--- src/rtl/gmii_pkg.sv ---
// Shared types and constants for the GMII transmit framer.
// The FCS_EN-only state is present when GMII_TX_FCS_EN is defined.
package gmii_pkg;

  typedef enum logic [2:0] {
    ST_IDLE,
    ST_PRE,
    ST_SFD,
    ST_DATA,
    ST_PAD,
`ifdef GMII_TX_FCS_EN
    ST_FCS,
`endif
    ST_DROP,
    ST_IFG
  } tx_state_e;

  localparam logic [7:0]  PREAMBLE_BYTE = 8'h55;
  localparam logic [7:0]  SFD_BYTE      = 8'hD5;
  localparam logic [31:0] CRC_INIT      = 32'hFFFF_FFFF;
  localparam logic [31:0] CRC_POLY      = 32'h04C1_1DB7;

  function automatic logic [31:0] rev32(input logic [31:0] v);
    logic [31:0] r;
    for (int i = 0; i < 32; i++) r[i] = v[31-i];
    return r;
  endfunction

  localparam logic [31:0] CRC_POLY_REFL = rev32(CRC_POLY);

  // Reflected (LSB-first) CRC-32 update for one byte, as Ethernet transmits it.
  function automatic logic [31:0] crc32_byte(input logic [31:0] crc, input logic [7:0] data);
    logic [31:0] c;
    c = crc ^ {24'h0, data};
    for (int i = 0; i < 8; i++) c = c[0] ? ((c >> 1) ^ CRC_POLY_REFL) : (c >> 1);
    return c;
  endfunction

endpackage

--- src/rtl/gmii_tx_framer_crc.sv ---
// Byte-wide CRC-32 register (crc32_d8); used by gmii_tx_framer only when
// GMII_TX_FCS_EN is defined.
module crc32_d8
  import gmii_pkg::*;
(
  input  logic        clk,
  input  logic        rst_n,
  input  logic        clr,
  input  logic        en,
  input  logic [7:0]  data,
  output logic [31:0] crc
);

  logic [31:0] crc_q, crc_d;

  always_comb begin
    crc_d = crc_q;
    if (clr)     crc_d = CRC_INIT;
    else if (en) crc_d = crc32_byte(crc_q, data);
  end

  always_ff @(posedge clk or negedge rst_n) begin
    if (!rst_n) crc_q <= CRC_INIT;
    else        crc_q <= crc_d;
  end

  assign crc = crc_q;

endmodule

--- src/rtl/gmii_tx_framer.sv ---
// Ethernet transmit framer: preamble/SFD, data, zero pad, optional FCS
// (enabled by GMII_TX_FCS_EN), underrun drop and inter-frame gap.
//
// state | meaning
// IDLE  | waiting for a complete frame in the FIFO
// PRE   | sending PREAMBLE_LEN x 0x55
// SFD   | sending 0xD5
// DATA  | popping and forwarding payload bytes
// PAD   | zero bytes up to MIN_LEN
// FCS   | four inverted CRC bytes, LSB first
// DROP  | discarding the rest of an underrun frame
// IFG   | IFG_LEN idle cycles
module gmii_tx_framer
  import gmii_pkg::*;
#(
  parameter int PREAMBLE_LEN = 7,
  parameter int IFG_LEN      = 12,
  parameter int MIN_LEN      = 60
) (
  input  logic       gmii_gtx_clk,
  input  logic       sys_rst_n,
  input  logic       src_frame_ready,
  input  logic       src_empty,
  input  logic [8:0] src_dout,
  output logic       src_rd_en,
  output logic       fifo_en,
  output logic [7:0] fifo_din,
  output logic       tx_underrun,
  output logic       tx_busy
);

  localparam int TW = 8;

`ifdef GMII_TX_FCS_EN
  localparam tx_state_e      TAIL_ST  = ST_FCS;
  localparam logic [TW-1:0]  TAIL_TMR = TW'(3);
`else
  localparam tx_state_e      TAIL_ST  = ST_IFG;
  localparam logic [TW-1:0]  TAIL_TMR = TW'(IFG_LEN - 1);
`endif

  tx_state_e     state_q, state_d;
  logic [TW-1:0] tmr_q, tmr_d;
  logic [10:0]   cnt_q, cnt_d;
  logic          en_q, en_d;
  logic [7:0]    din_q, din_d;
  logic          ur_q, ur_d;
  logic [10:0]   cnt_inc;
  logic          below_min;

`ifdef GMII_TX_FCS_EN
  logic [31:0]   crc_val;
`endif

  assign cnt_inc   = (&cnt_q) ? cnt_q : cnt_q + 11'd1;
  assign below_min = ({1'b0, cnt_q} + 12'd1) < 12'(MIN_LEN);

  always_comb begin
    state_d   = state_q;
    tmr_d     = tmr_q;
    cnt_d     = cnt_q;
    en_d      = 1'b0;
    din_d     = 8'h00;
    ur_d      = 1'b0;
    src_rd_en = 1'b0;
    case (state_q)
      ST_IDLE: begin
        if (src_frame_ready) begin
          state_d = ST_PRE;
          tmr_d   = TW'(PREAMBLE_LEN - 1);
          cnt_d   = '0;
        end
      end
      ST_PRE: begin
        en_d  = 1'b1;
        din_d = PREAMBLE_BYTE;
        if (tmr_q == '0) state_d = ST_SFD;
        else             tmr_d   = tmr_q - 1'b1;
      end
      ST_SFD: begin
        en_d    = 1'b1;
        din_d   = SFD_BYTE;
        state_d = ST_DATA;
      end
      ST_DATA: begin
        if (src_empty) begin
          ur_d    = 1'b1;
          state_d = ST_DROP;
        end else begin
          src_rd_en = 1'b1;
          en_d      = 1'b1;
          din_d     = src_dout[7:0];
          cnt_d     = cnt_inc;
          if (src_dout[8]) begin
            state_d = below_min ? ST_PAD : TAIL_ST;
            tmr_d   = TAIL_TMR;
          end
        end
      end
      ST_PAD: begin
        en_d  = 1'b1;
        cnt_d = cnt_inc;
        if (!below_min) begin
          state_d = TAIL_ST;
          tmr_d   = TAIL_TMR;
        end
      end
`ifdef GMII_TX_FCS_EN
      ST_FCS: begin
        en_d = 1'b1;
        case (tmr_q[1:0])
          2'd3:    din_d = ~crc_val[7:0];
          2'd2:    din_d = ~crc_val[15:8];
          2'd1:    din_d = ~crc_val[23:16];
          default: din_d = ~crc_val[31:24];
        endcase
        if (tmr_q == '0) begin
          state_d = ST_IFG;
          tmr_d   = TW'(IFG_LEN - 1);
        end else begin
          tmr_d = tmr_q - 1'b1;
        end
      end
`endif
      ST_DROP: begin
        if (!src_empty) begin
          src_rd_en = 1'b1;
          if (src_dout[8]) begin
            state_d = ST_IFG;
            tmr_d   = TW'(IFG_LEN - 1);
          end
        end
      end
      ST_IFG: begin
        if (tmr_q == '0) state_d = ST_IDLE;
        else             tmr_d   = tmr_q - 1'b1;
      end
      default: state_d = ST_IDLE;
    endcase
  end

  always_ff @(posedge gmii_gtx_clk or negedge sys_rst_n) begin
    if (!sys_rst_n) begin
      state_q <= ST_IDLE;
      tmr_q   <= '0;
      cnt_q   <= '0;
      en_q    <= 1'b0;
      din_q   <= 8'h00;
      ur_q    <= 1'b0;
    end else begin
      state_q <= state_d;
      tmr_q   <= tmr_d;
      cnt_q   <= cnt_d;
      en_q    <= en_d;
      din_q   <= din_d;
      ur_q    <= ur_d;
    end
  end

`ifdef GMII_TX_FCS_EN
  // CRC covers exactly the bytes leaving DATA and PAD; it holds steady during FCS.
  crc32_d8 u_crc (
    .clk   (gmii_gtx_clk),
    .rst_n (sys_rst_n),
    .clr   (state_q == ST_IDLE),
    .en    (en_d && (state_q == ST_DATA || state_q == ST_PAD)),
    .data  (din_d),
    .crc   (crc_val)
  );
`endif

  assign fifo_en     = en_q;
  assign fifo_din    = din_q;
  assign tx_underrun = ur_q;
  assign tx_busy     = (state_q != ST_IDLE);

endmodule

--- config.mk ---
export PLATFORM = ihp-sg13g2
export DESIGN_NAME = gmii_tx_framer
export DESIGN_NICKNAME = d
export VERILOG_FILES = /design/src/rtl/gmii_pkg.sv /design/src/rtl/gmii_tx_framer_crc.sv /design/src/rtl/gmii_tx_framer.sv
export SDC_FILE = /design/constraint.sdc
export NUM_CORES = 1
export LEC_CHECK = 0
export BUFFER_PORTS_ARGS = -buffer_cell sg13g2_buf_2
export CORE_MARGIN = 25
export CORE_UTILIZATION = 52
export CTS_CLUSTER_DIAMETER = 50
export DETAILED_ROUTE_END_ITERATION = 6
export PLACE_DENSITY = 0.88
export SLEW_MARGIN = 20
export SYNTH_ARGS = -nofsm -noshare
export SYNTH_HDL_FRONTEND = slang
export SYNTH_HIERARCHICAL = 1
export SYNTH_SLANG_ARGS = --single-unit
--- constraint.sdc ---
create_clock -name gmii_gtx_clk -period 1.1 [get_ports gmii_gtx_clk]
set_clock_uncertainty 0.15 [all_clocks]
set_input_delay 0.11 -clock gmii_gtx_clk [delete_from_list [all_inputs] [get_ports gmii_gtx_clk]]
set_output_delay 0.11 -clock gmii_gtx_clk [all_outputs]
set_load 0.02 [all_outputs]
; Word-level counts from Yosys, hierarchy flattened
; Cells that the tools add are included.
[totals]
rom_bits = 0
mem_count = 0
latch_bits = 0
register_bits = 32
output_inout_bits = 12
ram_bits = 0
inputBits = 13
[op_classes]
shift = 0
mux = 27
magnitude_cmp = 1
div_mod_pow = 0
bitwise = 0
multipliers = 0
n_reduce_logical = 12
eq_ne = 17
add_sub_neg = 3
[op_table]
columns = cell, n
row1 = $mux 8, 6
row2 = $mux 11, 3
row3 = $pmux 11 s3, 1
row4 = $pmux 8 s4, 1
row5 = $mux 3, 8
row6 = $pmux 8 s3, 1
row7 = $pmux 3 s7, 1
row8 = $ne 2x2->1 const B, 9
row9 = $add 11x1->12 const B, 1
row10 = $lt 12x6->1 const B, 1
row11 = $add 11x1->11 const B, 1
row12 = $reduce_and 11->1, 1
row13 = $eq 3x3->1 const B, 3
row14 = $logic_not 8->1, 1
row15 = $sub 8x1->8 const B, 1
row16 = $reduce_and 7->1, 1
row17 = $eq 3x2->1 const B, 2
row18 = $reduce_and 6->1, 1
row19 = $reduce_bool 3->1, 2
row20 = $mux 1, 4
row21 = $reduce_bool 4->1, 1
row22 = $reduce_or 2->1, 2
row23 = $eq 3x1->1 const B, 1
row24 = $logic_not 3->1, 1
row25 = other kinds (6), 6

; Longest topological paths before layout
; Gate-level depths: netlist (run 1).
[depth]
word_depth = 6
mapped_depth = 7
depth_no_buf = 5

; Worst setup path before layout (run 1)
; No wires, ideal clock.
[synth_path]
path_type = register to register
from = register state_q[2]
to = register tmr_q[0]
path_buffers = 1
stages_incl_launch_ff = 7
arrival_ns = 0.914
path_slack_ns = -0.102
synth_period_minus_slack_ns = 1.202
setup_time_ns = 0.138
path_cell_list = dfrbpq_1 > buf_4 > nand3b_1 > o21ai_1 > a22oi_1 > and4_1 > a221oi_1
[synth_via]
elab_chain_len = 4
[synth_rtl]
columns = element, line
row1 = from (decl), gmii_tx_framer.sv:42  ; tx_state_e state_q, state_d;
row2 = from (signal assigned), gmii_tx_framer.sv:151  ; state_q <= state_d;
row3 = $eq 3x3->1 (tied with other cells), gmii_tx_framer.sv:66  ; case (state_q)
row4 = $reduce_or 2->1 (no source line), --
row5 = $ne 2x1->1 (no source line) (tied with other cells), --
row6 = $reduce_and 6->1 (no source line), --
row7 = to (signal assigned), gmii_tx_framer.sv:152  ; tmr_q <= tmr_d;
row8 = to (decl), gmii_tx_framer.sv:43  ; logic [TW-1:0] tmr_q, tmr_d;
; Several ways; a longest one is shown, not always the timed one.
; A chain may end at the register's enable or synchronous reset.

; Final worst setup path (run 1)
[layout_path]
from = register state_q[2]
to = register tmr_q[3]
; The elaborated chain is that of the path after synthesis.

==> results of run 1 <==
## worst max-delay path, stage by stage (launching register included)
cell and delay (ps):
sg13g2_dfrbpq_2 230, sg13g2_nor2_1 120, sg13g2_a22oi_1 130, sg13g2_a22oi_1 220
sg13g2_buf_2 180, sg13g2_a21o_1 120, sg13g2_nand4_1 80
## power groups by stage
stage	clock network, mW	logic [mW]	registers, mW
global route	0.739	3.36	2.20
finish	0.676	3.12	2.18
detailed placement	0	2.31	2.18
CTS	0.682	2.62	2.17
floorplan	0	1.42	2.26
global placement	0	2.24	2.17
## final timing paths
| path | end | cells past startpoint | slack [ps] | start |
|---|---|---|---|---|
| min | fifo_din[7]$_DFF_PN0_ | 4 | 80 | src_empty |
| min reg2reg | cnt_q[9]$_DFFE_PN0P_ | 2 | 170 | cnt_q[9]$_DFFE_PN0P_ |
| max | tmr_q[3]$_DFFE_PN0P_ | 6 | -260 | state_q[2]$_DFFE_PN0P_ |
| max in group asynchronous | state_q[2]$_DFFE_PN0P_ | 2 | 540 | sys_rst_n |
| max reg2reg | tmr_q[3]$_DFFE_PN0P_ | 6 | -260 | state_q[2]$_DFFE_PN0P_ |
| min in group asynchronous | fifo_din[7]$_DFF_PN0_ | 2 | 200 | sys_rst_n |
## layer usage
| metal | wire length [µm] | GRT usage (%) | up-vias |
|---|---|---|---|
| Metal1 | - | - | 1067 |
| Metal2 | 4610 | 19.8 | 1056 |
| Metal3 | 3440 | 8.26 | 161 |
| Metal4 | 1130 | 0.607 | 5 |
| Metal5 | 29 | 0 | - |
## placed cells by master (no fill, tap or decap), types with 3 or more instances in the layout
master | synthesis | layout
sg13g2_buf_1 | 2 | 76
sg13g2_buf_2 | 2 | 39
sg13g2_dfrbpq_1 | 32 | 27
sg13g2_nand2b_1 | 16 | 15
sg13g2_a21oi_2 | 0 | 15
sg13g2_nand3_1 | 15 | 15
sg13g2_inv_1 | 12 | 12
sg13g2_o21ai_1 | 12 | 12
sg13g2_a22oi_1 | 12 | 12
sg13g2_buf_4 | 3 | 12
sg13g2_buf_8 | 3 | 12
sg13g2_nor2_1 | 11 | 11
sg13g2_and2_1 | 10 | 10
sg13g2_nand2_1 | 10 | 9
sg13g2_dlygate4sd3_1 | 0 | 8
sg13g2_a21oi_1 | 22 | 7
sg13g2_or2_1 | 8 | 7
sg13g2_and3_1 | 6 | 6
sg13g2_a21o_1 | 7 | 6
sg13g2_nor2b_2 | 4 | 5
sg13g2_dfrbpq_2 | 0 | 5
sg13g2_nand4_1 | 4 | 4
sg13g2_nor3_1 | 4 | 4
sg13g2_nor2_2 | 3 | 3
sg13g2_a221oi_1 | 3 | 3
## registers in the layout, summed over array words and instances, names as in the netlist
register     cells
tx_underrun      1
state_q          3
cnt_q           11
fifo_en          1
fifo_din         8
tmr_q            8
## cells by family after synthesis
kind of cell	share of synthesized area (%)
buffers and inverters	6.24
AOI/OAI and AO/OA	16.8
DFF	46.1
xor gates and xnor gates	0.853
muxes	0.533
and+or+nand+nor	29.5
## timing repair
action                                 in CTS  in global routing
setup endpoints to repair                  24                 30
endpoints found under the hold margin       8                  0
setup buffers                               6                 13
gates resized for setup                    20                 27
pin swaps                                  12                 18
hold buffers                                8                  0
## metrics by stage
step,setup slack (ps),util (%),setup TNS (ps),instances
after floorplan,-61.5,-,-409,217
after global placement,-98.6,65.6,-1460,312
after detailed placement,-142,65.6,-2310,312
after CTS,-144,73.2,-2370,342
after global routing,-336,76.5,-6170,354
final,-264,76.5,-4350,354
## layout make-up
type / instances / area (µm²) / area share [%]
clock buffers: 16 / 181 / 3.73
multi-input cells: 163 / 1730 / 35.6
flip-flops and latches: 32 / 1580 / 32.4
repair buffers: 131 / 1310 / 26.9
inverters: 12 / 65.3 / 1.34
==> metrics.txt, run 1 <==
# TYPE chip_impl_metric gauge
chip_impl_metric{name="setup_slack_of_the_critical_path_after_layout",unit="ps"} -264
chip_impl_info{name="synth_flop_cell",value="sg13g2_dfrbpq_1"} 1
chip_impl_metric{name="cts_max_path_buffers",unit=""} 2
chip_impl_metric{name="max_fanout_violation_count",unit=""} 0
chip_impl_metric{name="slew_limit_headroom",unit="%"} 89.8
chip_impl_info{name="root_buffer",value="sg13g2_buf_4"} 1
chip_impl_metric{name="grt.overflow.total",unit=""} 0
chip_impl_metric{name="finalCritPeriodShare",unit="%"} 124
chip_impl_metric{name="total_power",unit="mW"} 5.97
chip_impl_metric{name="crit_arrival",unit="ps"} 1310
chip_impl_metric{name="timing.final.crit_period",unit="ps"} 1360
chip_impl_metric{name="final-max-slew-violation-count",unit=""} 0
chip_impl_metric{name="io_pins",unit=""} 25
chip_impl_metric{name="first_global_vias",unit=""} 2035
chip_impl_metric{name="p_int",unit="mW"} 3.95
chip_impl_info{name="rsz0062_at_grt",value="true"} 1
chip_impl_metric{name="stdcell_area",unit="mm²"} 0.00487
chip_impl_metric{name="gr-usage-all-layers",unit="%"} 6.80
chip_impl_metric{name="part_of_the_power_in_the_clock_network",unit="%"} 11.3
chip_impl_metric{name="drt_drc_violations_left",unit=""} 0
chip_impl_metric{name="wl_per_cell",unit="µm"} 26.0
chip_impl_metric{name="ant_nets",unit=""} 0
chip_impl_metric{name="clk_transition_reported_paths",unit="ps"} 40
chip_impl_info{name="setup.worst_path.class",value="reg -> reg"} 1
chip_impl_metric{name="fin_hold_ws",unit="ps"} 81.9
chip_impl_info{name="cts_tree",value="done"} 1
chip_impl_info{name="critPathCaptureType",value="flop"} 1
chip_impl_metric{name="synth_top_area_share",unit="%"} 46.1
chip_impl_metric{name="power_density",unit="mW/mm²"} 1230
chip_impl_metric{name="grt_pass1_wl",unit="µm"} 13200
chip_impl_metric{name="syn2layout_area_growth",unit="%"} 43.0
chip_impl_metric{name="drive_above_1_share",unit="%"} 28.0
chip_impl_metric{name="floorplan.rows",unit=""} 21
chip_impl_info{name="netlist.top_cell.by_area",value="sg13g2_dfrbpq_1"} 1
chip_impl_metric{name="clock-sinks",unit=""} 32
chip_impl_metric{name="post_synth_inst_count",unit=""} 217
chip_impl_metric{name="mappedNetlistArea",unit="mm²"} 0.00340
chip_impl_metric{name="max-vdd-ir-drop",unit="mV"} 20.1
chip_impl_metric{name="power_leakage",unit="nW"} 136
chip_impl_info{name="yosysMostFrequentCell",value="sg13g2_dfrbpq_1"} 1
chip_impl_metric{name="die_width",unit="µm"} 131
chip_impl_metric{name="grt_max_degree",unit=""} 9
chip_impl_metric{name="max_clock_freq",unit="GHz"} 0.733
chip_impl_metric{name="cts_buffers",unit=""} 9
chip_impl_metric{name="crit_path_max_fanout",unit=""} 7
chip_impl_metric{name="combinationalPowerShare",unit="%"} 52.2
chip_impl_metric{name="tapCellCount",unit=""} 0
chip_impl_metric{name="detailed_place.area",unit="mm²"} 0.00417
chip_impl_info{name="worstHoldPathType",value="in -> reg"} 1
chip_impl_metric{name="drt-pass1-iter-count",unit=""} 4
chip_impl_metric{name="synth_cell_types",unit=""} 33
chip_impl_metric{name="clock_latency_on_the_worst_skew_pair",unit="ps"} 220
chip_impl_metric{name="drt-initial-drc-count",unit=""} 233
chip_impl_metric{name="worstPathRequired",unit="ps"} 1040
chip_impl_metric{name="grt_antenna_before_repair",unit=""} 0
chip_impl_metric{name="core-area",unit="mm²"} 0.00636
chip_impl_metric{name="max-cap-violations",unit=""} 0
chip_impl_metric{name="die_height",unit="µm"} 131
chip_impl_metric{name="synthesis.area_per_instance",unit="µm²"} 15.7
chip_impl_metric{name="switching_share",unit="%"} 33.9
chip_impl_info{name="post_synth_most_frequent_cells",value="sg13g2_dfrbpq_1, sg13g2_a21oi_1, sg13g2_nand2b_1"} 1
chip_impl_info{name="yosys-top-cells-area",value="sg13g2_dfrbpq_1, sg13g2_a21oi_1, sg13g2_nand2b_1"} 1
chip_impl_metric{name="synth.yosys.seq_area_share",unit="%"} 46.1
chip_impl_metric{name="globalplace.congestion",unit=""} 0.497
chip_impl_info{name="violated_checks",value="setup timing"} 1
chip_impl_metric{name="sequentialPowerShare",unit="%"} 36.5
chip_impl_metric{name="count_of_state_elements_after_synthesis",unit=""} 32
chip_impl_metric{name="final_setup_violation_count",unit=""} 25
chip_impl_metric{name="hold_viol_final",unit=""} 0
chip_impl_metric{name="drt_wl_total",unit="µm"} 9220
chip_impl_metric{name="cts_htree_levels",unit=""} 3
chip_impl_metric{name="route.vias.total",unit=""} 2289
chip_impl_metric{name="fill_cell_total_of_the_finished_layout",unit=""} 251
chip_impl_metric{name="floorplan.die_area",unit="mm²"} 0.0171
chip_impl_metric{name="finalNetCount",unit=""} 362
chip_impl_metric{name="p_switching",unit="mW"} 2.03
chip_impl_info{name="startpoint_type",value="flop"} 1
chip_impl_metric{name="io_buffer_count",unit=""} 24
chip_impl_metric{name="tightestPinTransition",unit="ps"} 256
chip_impl_metric{name="floorplan.initialDensity",unit="%"} 53.5
chip_impl_metric{name="avgViaCountPerCell",unit=""} 6.47
chip_impl_info{name="outcome",value="finished with violations"} 1
chip_impl_metric{name="total_number_of_yosys_warnings",unit=""} 3
chip_impl_metric{name="synthesis.nets",unit=""} 230
chip_impl_metric{name="num_antenna_cells",unit=""} 0
chip_impl_metric{name="detailed_place_hpwl",unit="µm"} 5450
Note: power is estimated with default switching activity, not from simulation.
==> run 2, diff against run 1 <==
--- a/config.mk
+++ b/config.mk
@@ -6,7 +6,6 @@
 export NUM_CORES = 1
 export LEC_CHECK = 0
 export BUFFER_PORTS_ARGS = -buffer_cell sg13g2_buf_2
-export CORE_MARGIN = 25
 export CORE_UTILIZATION = 52
 export CTS_CLUSTER_DIAMETER = 50
 export DETAILED_ROUTE_END_ITERATION = 6
==> run 2 against run 1 <==
The run still ends with setup timing unresolved; core utilization increased by 1.4 points; clock-buffer cell count unchanged; sequential cell count unchanged; routed wire length decreased by 4.7%; die area decreased by 22%; sequential power about the same; sequential share of layout area decreased by 0.78 points; clock power decreased by 3%; first-iteration DRC count decreased by 6.0%; worst hold slack got worse by 39 ps; cell area increased by 2.5%.
==> metrics.txt, run 2 (synthesis gave the netlist of run 1 again) <==
# TYPE chip_impl_metric gauge
chip_impl_info{name="outcome",value="finished with violations"} 1
chip_impl_info{name="violated_checks",value="setup timing"} 1
chip_impl_metric{name="place_worst_setup_slack",unit="ps"} -177
chip_impl_metric{name="max-cap-violations",unit=""} 0
chip_impl_metric{name="gr-usage-all-layers",unit="%"} 8.97
chip_impl_metric{name="hold_viol_final",unit=""} 0
chip_impl_metric{name="first_global_vias",unit=""} 2130
chip_impl_metric{name="cts_buffers",unit=""} 9
chip_impl_metric{name="drt_drc_violations_left",unit=""} 0
chip_impl_metric{name="final_setup_violation_count",unit=""} 28
chip_impl_metric{name="crit_path_max_fanout",unit=""} 6
chip_impl_info{name="hold_path.startpoint",value="src_dout[8]"} 1
chip_impl_metric{name="slew_limit_headroom",unit="%"} 91.2
chip_impl_metric{name="num_antenna_cells",unit=""} 0
chip_impl_metric{name="power_leakage",unit="nW"} 131
chip_impl_info{name="setup.worst_path.class",value="reg -> reg"} 1
chip_impl_metric{name="setup_slack_of_the_critical_path_after_layout",unit="ps"} -257
chip_impl_metric{name="power_density",unit="mW/mm²"} 1190
chip_impl_metric{name="crit_arrival",unit="ps"} 1300
chip_impl_metric{name="avgViaCountPerCell",unit=""} 6.14
chip_impl_metric{name="grt_pass1_wl",unit="µm"} 13700
chip_impl_metric{name="globalplace.congestion",unit=""} 0.499
chip_impl_metric{name="die_height",unit="µm"} 116
chip_impl_info{name="critPathCaptureType",value="flop"} 1
chip_impl_metric{name="fill_cell_total_of_the_finished_layout",unit=""} 259
chip_impl_info{name="startpoint_type",value="flop"} 1
chip_impl_metric{name="final-max-slew-violation-count",unit=""} 0
chip_impl_metric{name="route.vias.total",unit=""} 2254
chip_impl_metric{name="max-vdd-ir-drop",unit="mV"} 11.4
chip_impl_info{name="root_buffer",value="sg13g2_buf_4"} 1
chip_impl_metric{name="detailed_place_hpwl",unit="µm"} 5510
chip_impl_metric{name="drt-pass1-iter-count",unit=""} 4
chip_impl_info{name="mostFrequentLayoutCell",value="sg13g2_buf_1"} 1
chip_impl_metric{name="grt_antenna_before_repair",unit=""} 0
chip_impl_metric{name="drt-initial-drc-count",unit=""} 219
chip_impl_metric{name="io_pins",unit=""} 25
chip_impl_metric{name="core-area",unit="mm²"} 0.00640
chip_impl_metric{name="wl_per_cell",unit="µm"} 23.9
chip_impl_metric{name="drive_above_1_share",unit="%"} 29.7
chip_impl_metric{name="tightestPinTransition",unit="ps"} 220
chip_impl_info{name="worstHoldPathType",value="in -> reg"} 1
chip_impl_metric{name="timing.final.crit_period",unit="ps"} 1360
chip_impl_metric{name="finalNetCount",unit=""} 375
chip_impl_info{name="regMostFlops",value="cnt_q"} 1
chip_impl_metric{name="syn2layout_area_growth",unit="%"} 46.5
chip_impl_metric{name="floorplan.rows",unit=""} 21
chip_impl_metric{name="grt.overflow.total",unit=""} 0
chip_impl_metric{name="fin_hold_ws",unit="ps"} 42.5
chip_impl_metric{name="cts_htree_levels",unit=""} 3
chip_impl_metric{name="grt_max_degree",unit=""} 9
chip_impl_metric{name="clk_transition_reported_paths",unit="ps"} 40
chip_impl_metric{name="tapCellCount",unit=""} 0
chip_impl_metric{name="drt_wl_total",unit="µm"} 8790
chip_impl_metric{name="io_buffer_count",unit=""} 24
chip_impl_metric{name="finalCritPeriodShare",unit="%"} 123
chip_impl_info{name="worstSetupStartpoint",value="state_q[2]$_DFFE_PN0P_"} 1
chip_impl_metric{name="ant_nets",unit=""} 0
chip_impl_metric{name="cts_max_path_buffers",unit=""} 2
chip_impl_info{name="rsz0062_at_grt",value="true"} 1
chip_impl_metric{name="max_fanout_violation_count",unit=""} 0
chip_impl_metric{name="clock-sinks",unit=""} 32
chip_impl_info{name="cts_tree",value="done"} 1
chip_impl_metric{name="worstPathRequired",unit="ps"} 1040
chip_impl_info{name="crit-reg2reg-launch",value="state_q[2]$_DFFE_PN0P_"} 1
chip_impl_metric{name="die_width",unit="µm"} 116
chip_impl_metric{name="floorplan.initialDensity",unit="%"} 53.2
chip_impl_info{name="most_frequent_cells_in_the_layout",value="sg13g2_buf_1, sg13g2_buf_2, sg13g2_dfrbpq_1"} 1
chip_impl_metric{name="max_clock_freq",unit="GHz"} 0.737
chip_impl_metric{name="clock_latency_on_the_worst_skew_pair",unit="ps"} 220
chip_impl_metric{name="floorplan.die_area",unit="mm²"} 0.0134
chip_impl_metric{name="largest_register_ff_count",unit=""} 11
-- run 2: power by group --
group	internal [mW]	total (mW)	switching, mW
Clock	0.370	0.659	0.289
Combinational	1.57	3.09	1.52
Sequential	2.05	2.18	0.135
-- run 2: per-stage QoR --
stage	total power, mW	instance area [µm²]	setup TNS (ps)	std cells	utilization (%)
2_1_floorplan	3.68	3460	-409	217	-
3_3_place_gp	4.42	4160	-1590	313	65.1
3_5_place_dp	4.50	4160	-2540	313	65.1
4_1_cts	5.58	4810	-2610	358	75.1
5_1_grt	6.28	4990	-7150	367	77.9
6_report	5.94	4990	-5100	367	77.9
-- run 2: final cells by class --
class	count	area [µm²]	area share (%)
repair buffers	144	1440	28.8
clock buffers	16	181	3.64
multi-input cells	163	1730	34.7
inverters	12	65.3	1.31
flip-flops and latches	32	1580	31.6
-- run 2: worst max-delay path: stages (launching register included) --
cell and delay (ps):
sg13g2_dfrbpq_2 220, sg13g2_buf_1 100, sg13g2_buf_8 80, sg13g2_buf_8 70
sg13g2_or2_1 120, sg13g2_buf_1 70, sg13g2_a21o_2 160, sg13g2_buf_4 90
sg13g2_buf_8 70, sg13g2_a22oi_1 80
-- run 2: final timing paths --
check,end,slack (ps),cells past startpoint
worst max-delay path,cnt_q[8]$_DFFE_PN0P_,-260,9
worst min-delay path,state_q[1]$_DFFE_PN0P_,40,4
worst max register to register,cnt_q[8]$_DFFE_PN0P_,-260,9
worst min register to register,cnt_q[9]$_DFFE_PN0P_,180,2
max in group asynchronous,fifo_din[5]$_DFF_PN0_,150,3
min in group asynchronous,state_q[1]$_DFFE_PN0P_,360,2
-- run 2: what timing repair did --
action                                  CTS  global route
setup buffers                            20            11
pin swaps                                25             7
endpoints found under the setup margin   24            33
hold buffers                              9             0
resized for setup                        30            17
endpoints found under the hold margin    11             0
-- run 2: metal layers --
| metal | GRT usage, % | share of wire, % | wire, µm |
|---|---|---|---|
| Metal5 | 0 | 0 | 0 |
| Metal2 | 27.2 | 57 | 4970 |
| Metal4 | 0.316 | 9.1 | 801 |
| Metal3 | 10.7 | 34 | 3010 |
==> run 3, diff against run 2 <==
--- a/config.mk
+++ b/config.mk
@@ -6,10 +6,10 @@
 export NUM_CORES = 1
 export LEC_CHECK = 0
 export BUFFER_PORTS_ARGS = -buffer_cell sg13g2_buf_2
-export CORE_UTILIZATION = 52
+export CORE_UTILIZATION = 30
 export CTS_CLUSTER_DIAMETER = 50
 export DETAILED_ROUTE_END_ITERATION = 6
-export PLACE_DENSITY = 0.88
+export PLACE_DENSITY = 0.6
 export SLEW_MARGIN = 20
 export SYNTH_ARGS = -nofsm -noshare
 export SYNTH_HDL_FRONTEND = slang
==> run 3 against run 2 <==
The flow still finishes with violations (setup timing); worst hold slack better by 43 ps; sequential cell count unchanged; fmax up 5.6%; largest power group unchanged; core utilization down 33 points; critical endpoint is now cnt_q[1]$_DFFE_PN0P_; sequential power about the same; clock power up 2%; clock-buffer cell count unchanged; register-to-register slack better by 70 ps; die area up 49%; sequential share of layout area up 0.87 points; non-clock buffer count down 2; total power down 5.2%.
==> metrics.txt, run 3 (synthesis gave the netlist of run 1 again) <==
# TYPE chip_impl_metric gauge
chip_impl_metric{name="io_buffer_count",unit=""} 24
chip_impl_metric{name="drt_wl_total",unit="µm"} 7310
chip_impl_metric{name="avgViaCountPerCell",unit=""} 5.55
chip_impl_info{name="root_buffer",value="sg13g2_buf_4"} 1
chip_impl_info{name="mostFrequentLayoutCell",value="sg13g2_buf_1"} 1
chip_impl_metric{name="crit_arrival",unit="ps"} 1230
chip_impl_metric{name="slew_limit_headroom",unit="%"} 90.4
chip_impl_info{name="setup.worst_path.class",value="reg -> reg"} 1
chip_impl_metric{name="grt_max_degree",unit=""} 9
chip_impl_info{name="rsz0062_at_grt",value="true"} 1
chip_impl_metric{name="max-cap-violations",unit=""} 0
chip_impl_metric{name="drt-initial-drc-count",unit=""} 150
chip_impl_info{name="most_frequent_cells_in_the_layout",value="sg13g2_buf_1, sg13g2_buf_2, sg13g2_dfrbpq_1"} 1
chip_impl_metric{name="worstPathRequired",unit="ps"} 1040
chip_impl_info{name="worstHoldPathType",value="in -> reg"} 1
chip_impl_info{name="violated_checks",value="setup timing"} 1
chip_impl_metric{name="drive_above_1_share",unit="%"} 25.8
chip_impl_info{name="startpoint_type",value="flop"} 1
chip_impl_metric{name="core-area",unit="mm²"} 0.0108
chip_impl_metric{name="max_fanout_violation_count",unit=""} 0
chip_impl_metric{name="max_clock_freq",unit="GHz"} 0.778
chip_impl_metric{name="io_pins",unit=""} 25
chip_impl_metric{name="cts_htree_levels",unit=""} 3
chip_impl_metric{name="whs_path_depth",unit=""} 5
chip_impl_metric{name="setup_total_negative_slack",unit="ps"} -3350
chip_impl_info{name="crit-reg2reg-launch",value="state_q[2]$_DFFE_PN0P_"} 1
chip_impl_metric{name="drt-pass1-iter-count",unit=""} 4
chip_impl_metric{name="timing.final.crit_period",unit="ps"} 1280
chip_impl_info{name="cts_tree",value="done"} 1
chip_impl_metric{name="power_density",unit="mW/mm²"} 1160
chip_impl_metric{name="tightestPinTransition",unit="ps"} 242
chip_impl_metric{name="crit_path_max_fanout",unit=""} 8
chip_impl_metric{name="floorplan.initialDensity",unit="%"} 31.4
chip_impl_metric{name="wl_per_cell",unit="µm"} 20.0
chip_impl_info{name="regMostFlops",value="cnt_q"} 1
chip_impl_metric{name="gr-usage-all-layers",unit="%"} 5.33
chip_impl_metric{name="final-max-slew-violation-count",unit=""} 0
chip_impl_metric{name="wl_metal3",unit="µm"} 3000
chip_impl_metric{name="grt.overflow.total",unit=""} 0
chip_impl_metric{name="final_setup_violation_count",unit=""} 24
chip_impl_metric{name="first_global_vias",unit=""} 2050
chip_impl_metric{name="route.vias.total",unit=""} 2025
chip_impl_metric{name="max-vdd-ir-drop",unit="mV"} 12.0
chip_impl_metric{name="floorplan.die_area",unit="mm²"} 0.0200
chip_impl_metric{name="detailed_place_hpwl",unit="µm"} 5400
chip_impl_metric{name="route.layer.metal2.wl",unit="µm"} 4070
chip_impl_metric{name="syn2layout_area_growth",unit="%"} 42.6
chip_impl_metric{name="setup_slack_of_the_critical_path_after_layout",unit="ps"} -185
chip_impl_metric{name="metal4RoutedLength",unit="µm"} 243
chip_impl_metric{name="largest_register_ff_count",unit=""} 11
chip_impl_info{name="hold_path_end",value="state_q[2]$_DFFE_PN0P_"} 1
chip_impl_metric{name="cts_buffers",unit=""} 9
chip_impl_metric{name="die_width",unit="µm"} 142
chip_impl_info{name="hold_path.startpoint",value="src_dout[8]"} 1
chip_impl_metric{name="power_leakage",unit="nW"} 397
chip_impl_metric{name="hold_viol_final",unit=""} 0
chip_impl_info{name="critPathCaptureType",value="flop"} 1
chip_impl_metric{name="ant_nets",unit=""} 0
chip_impl_metric{name="globalplace.congestion",unit=""} 0.436
chip_impl_metric{name="num_antenna_cells",unit=""} 0
chip_impl_metric{name="place_worst_setup_slack",unit="ps"} -159
chip_impl_metric{name="cts_max_path_buffers",unit=""} 2
chip_impl_metric{name="die_height",unit="µm"} 142
chip_impl_metric{name="grt_pass1_wl",unit="µm"} 12100
chip_impl_metric{name="clock_latency_on_the_worst_skew_pair",unit="ps"} 220
chip_impl_metric{name="tapCellCount",unit=""} 0
chip_impl_metric{name="finalNetCount",unit=""} 373
chip_impl_metric{name="clk_transition_reported_paths",unit="ps"} 40
chip_impl_info{name="regToRegEndpoint",value="cnt_q[1]$_DFFE_PN0P_"} 1
chip_impl_metric{name="r2r.worst_path.cells",unit=""} 7
chip_impl_metric{name="grt_antenna_before_repair",unit=""} 0
chip_impl_metric{name="reg2reg_slack",unit="ps"} -180
chip_impl_metric{name="clock-sinks",unit=""} 32
chip_impl_metric{name="floorplan.rows",unit=""} 27
chip_impl_metric{name="drt_drc_violations_left",unit=""} 0
chip_impl_info{name="outcome",value="finished with violations"} 1
chip_impl_metric{name="finalCritPeriodShare",unit="%"} 117
## run 3: cell types whose count changed in the layout (fill, tap and decap cells not counted), sizes merged
cell	delta
buf	-3
dlygate4sd3	+1
## run 3: routing by layer
metal   share of wire (%)  vias up  track usage, %
Metal1                  -     1083               -
Metal2                 56      903            14.6
Metal3                 41       39            7.57
Metal4                3.3        0               0
Metal5                  0        -               0
## run 3: critical path, cell delays in order, from the launching register on
cell,delay [ps]
sg13g2_dfrbpq_2,230
sg13g2_buf_1,100
sg13g2_buf_8,80
sg13g2_or2_1,110
sg13g2_a22oi_1,200
sg13g2_buf_2,150
sg13g2_a21oi_1,50
sg13g2_o21ai_1,80
## run 3: how the worst max path moves through the flow
stage                                 from                   end  cells past startpoint
global placement    state_q[2]$_DFFE_PN0P_  tmr_q[0]$_DFFE_PN0P_                      7
CTS                 state_q[2]$_DFFE_PN0P_  tmr_q[0]$_DFFE_PN0P_                      7
floorplan           state_q[0]$_DFFE_PN0P_  tmr_q[6]$_DFFE_PN0P_                      6
global route        state_q[2]$_DFFE_PN0P_  tmr_q[0]$_DFFE_PN0P_                      7
detailed placement  state_q[2]$_DFFE_PN0P_  tmr_q[0]$_DFFE_PN0P_                      7
finish              state_q[2]$_DFFE_PN0P_  cnt_q[1]$_DFFE_PN0P_                      7
## run 3: timing repair
action / in CTS / in global routing
hold buffers: 10 / 0
setup endpoints to repair: 24 / 25
setup buffers: 15 / 6
hold endpoints to repair: 13 / 0
gates resized for setup: 18 / 9
pin swaps: 16 / 4
## run 3: area by class of cell
cell class / count / area, µm²
multi-input cells: 163 / 1670
flip-flops and latches: 32 / 1580
inverters: 12 / 65.3
fillers: 689 / 5970
clock buffers: 16 / 181
repair buffers: 142 / 1360
## run 3: power breakdown
group          switching [mW]  internal, mW  total (mW)
sequential              0.133          2.05        2.18
combinational            1.34          1.43        2.77
clock                   0.300         0.370       0.671
total                    1.77          3.85        5.63
## run 3: per-stage QoR
stage	hold slack, ps	std cells	cell area [µm²]	utilization [%]	power [mW]
after floorplan	46.5	217	3460	-	3.68
after global placement	112	321	4240	39.2	4.48
after detailed placement	111	321	4240	39.2	4.51
after CTS	65.0	360	4780	44.2	5.52
after global routing	72.0	365	4850	44.8	6.03
final	85.6	365	4850	44.8	5.63
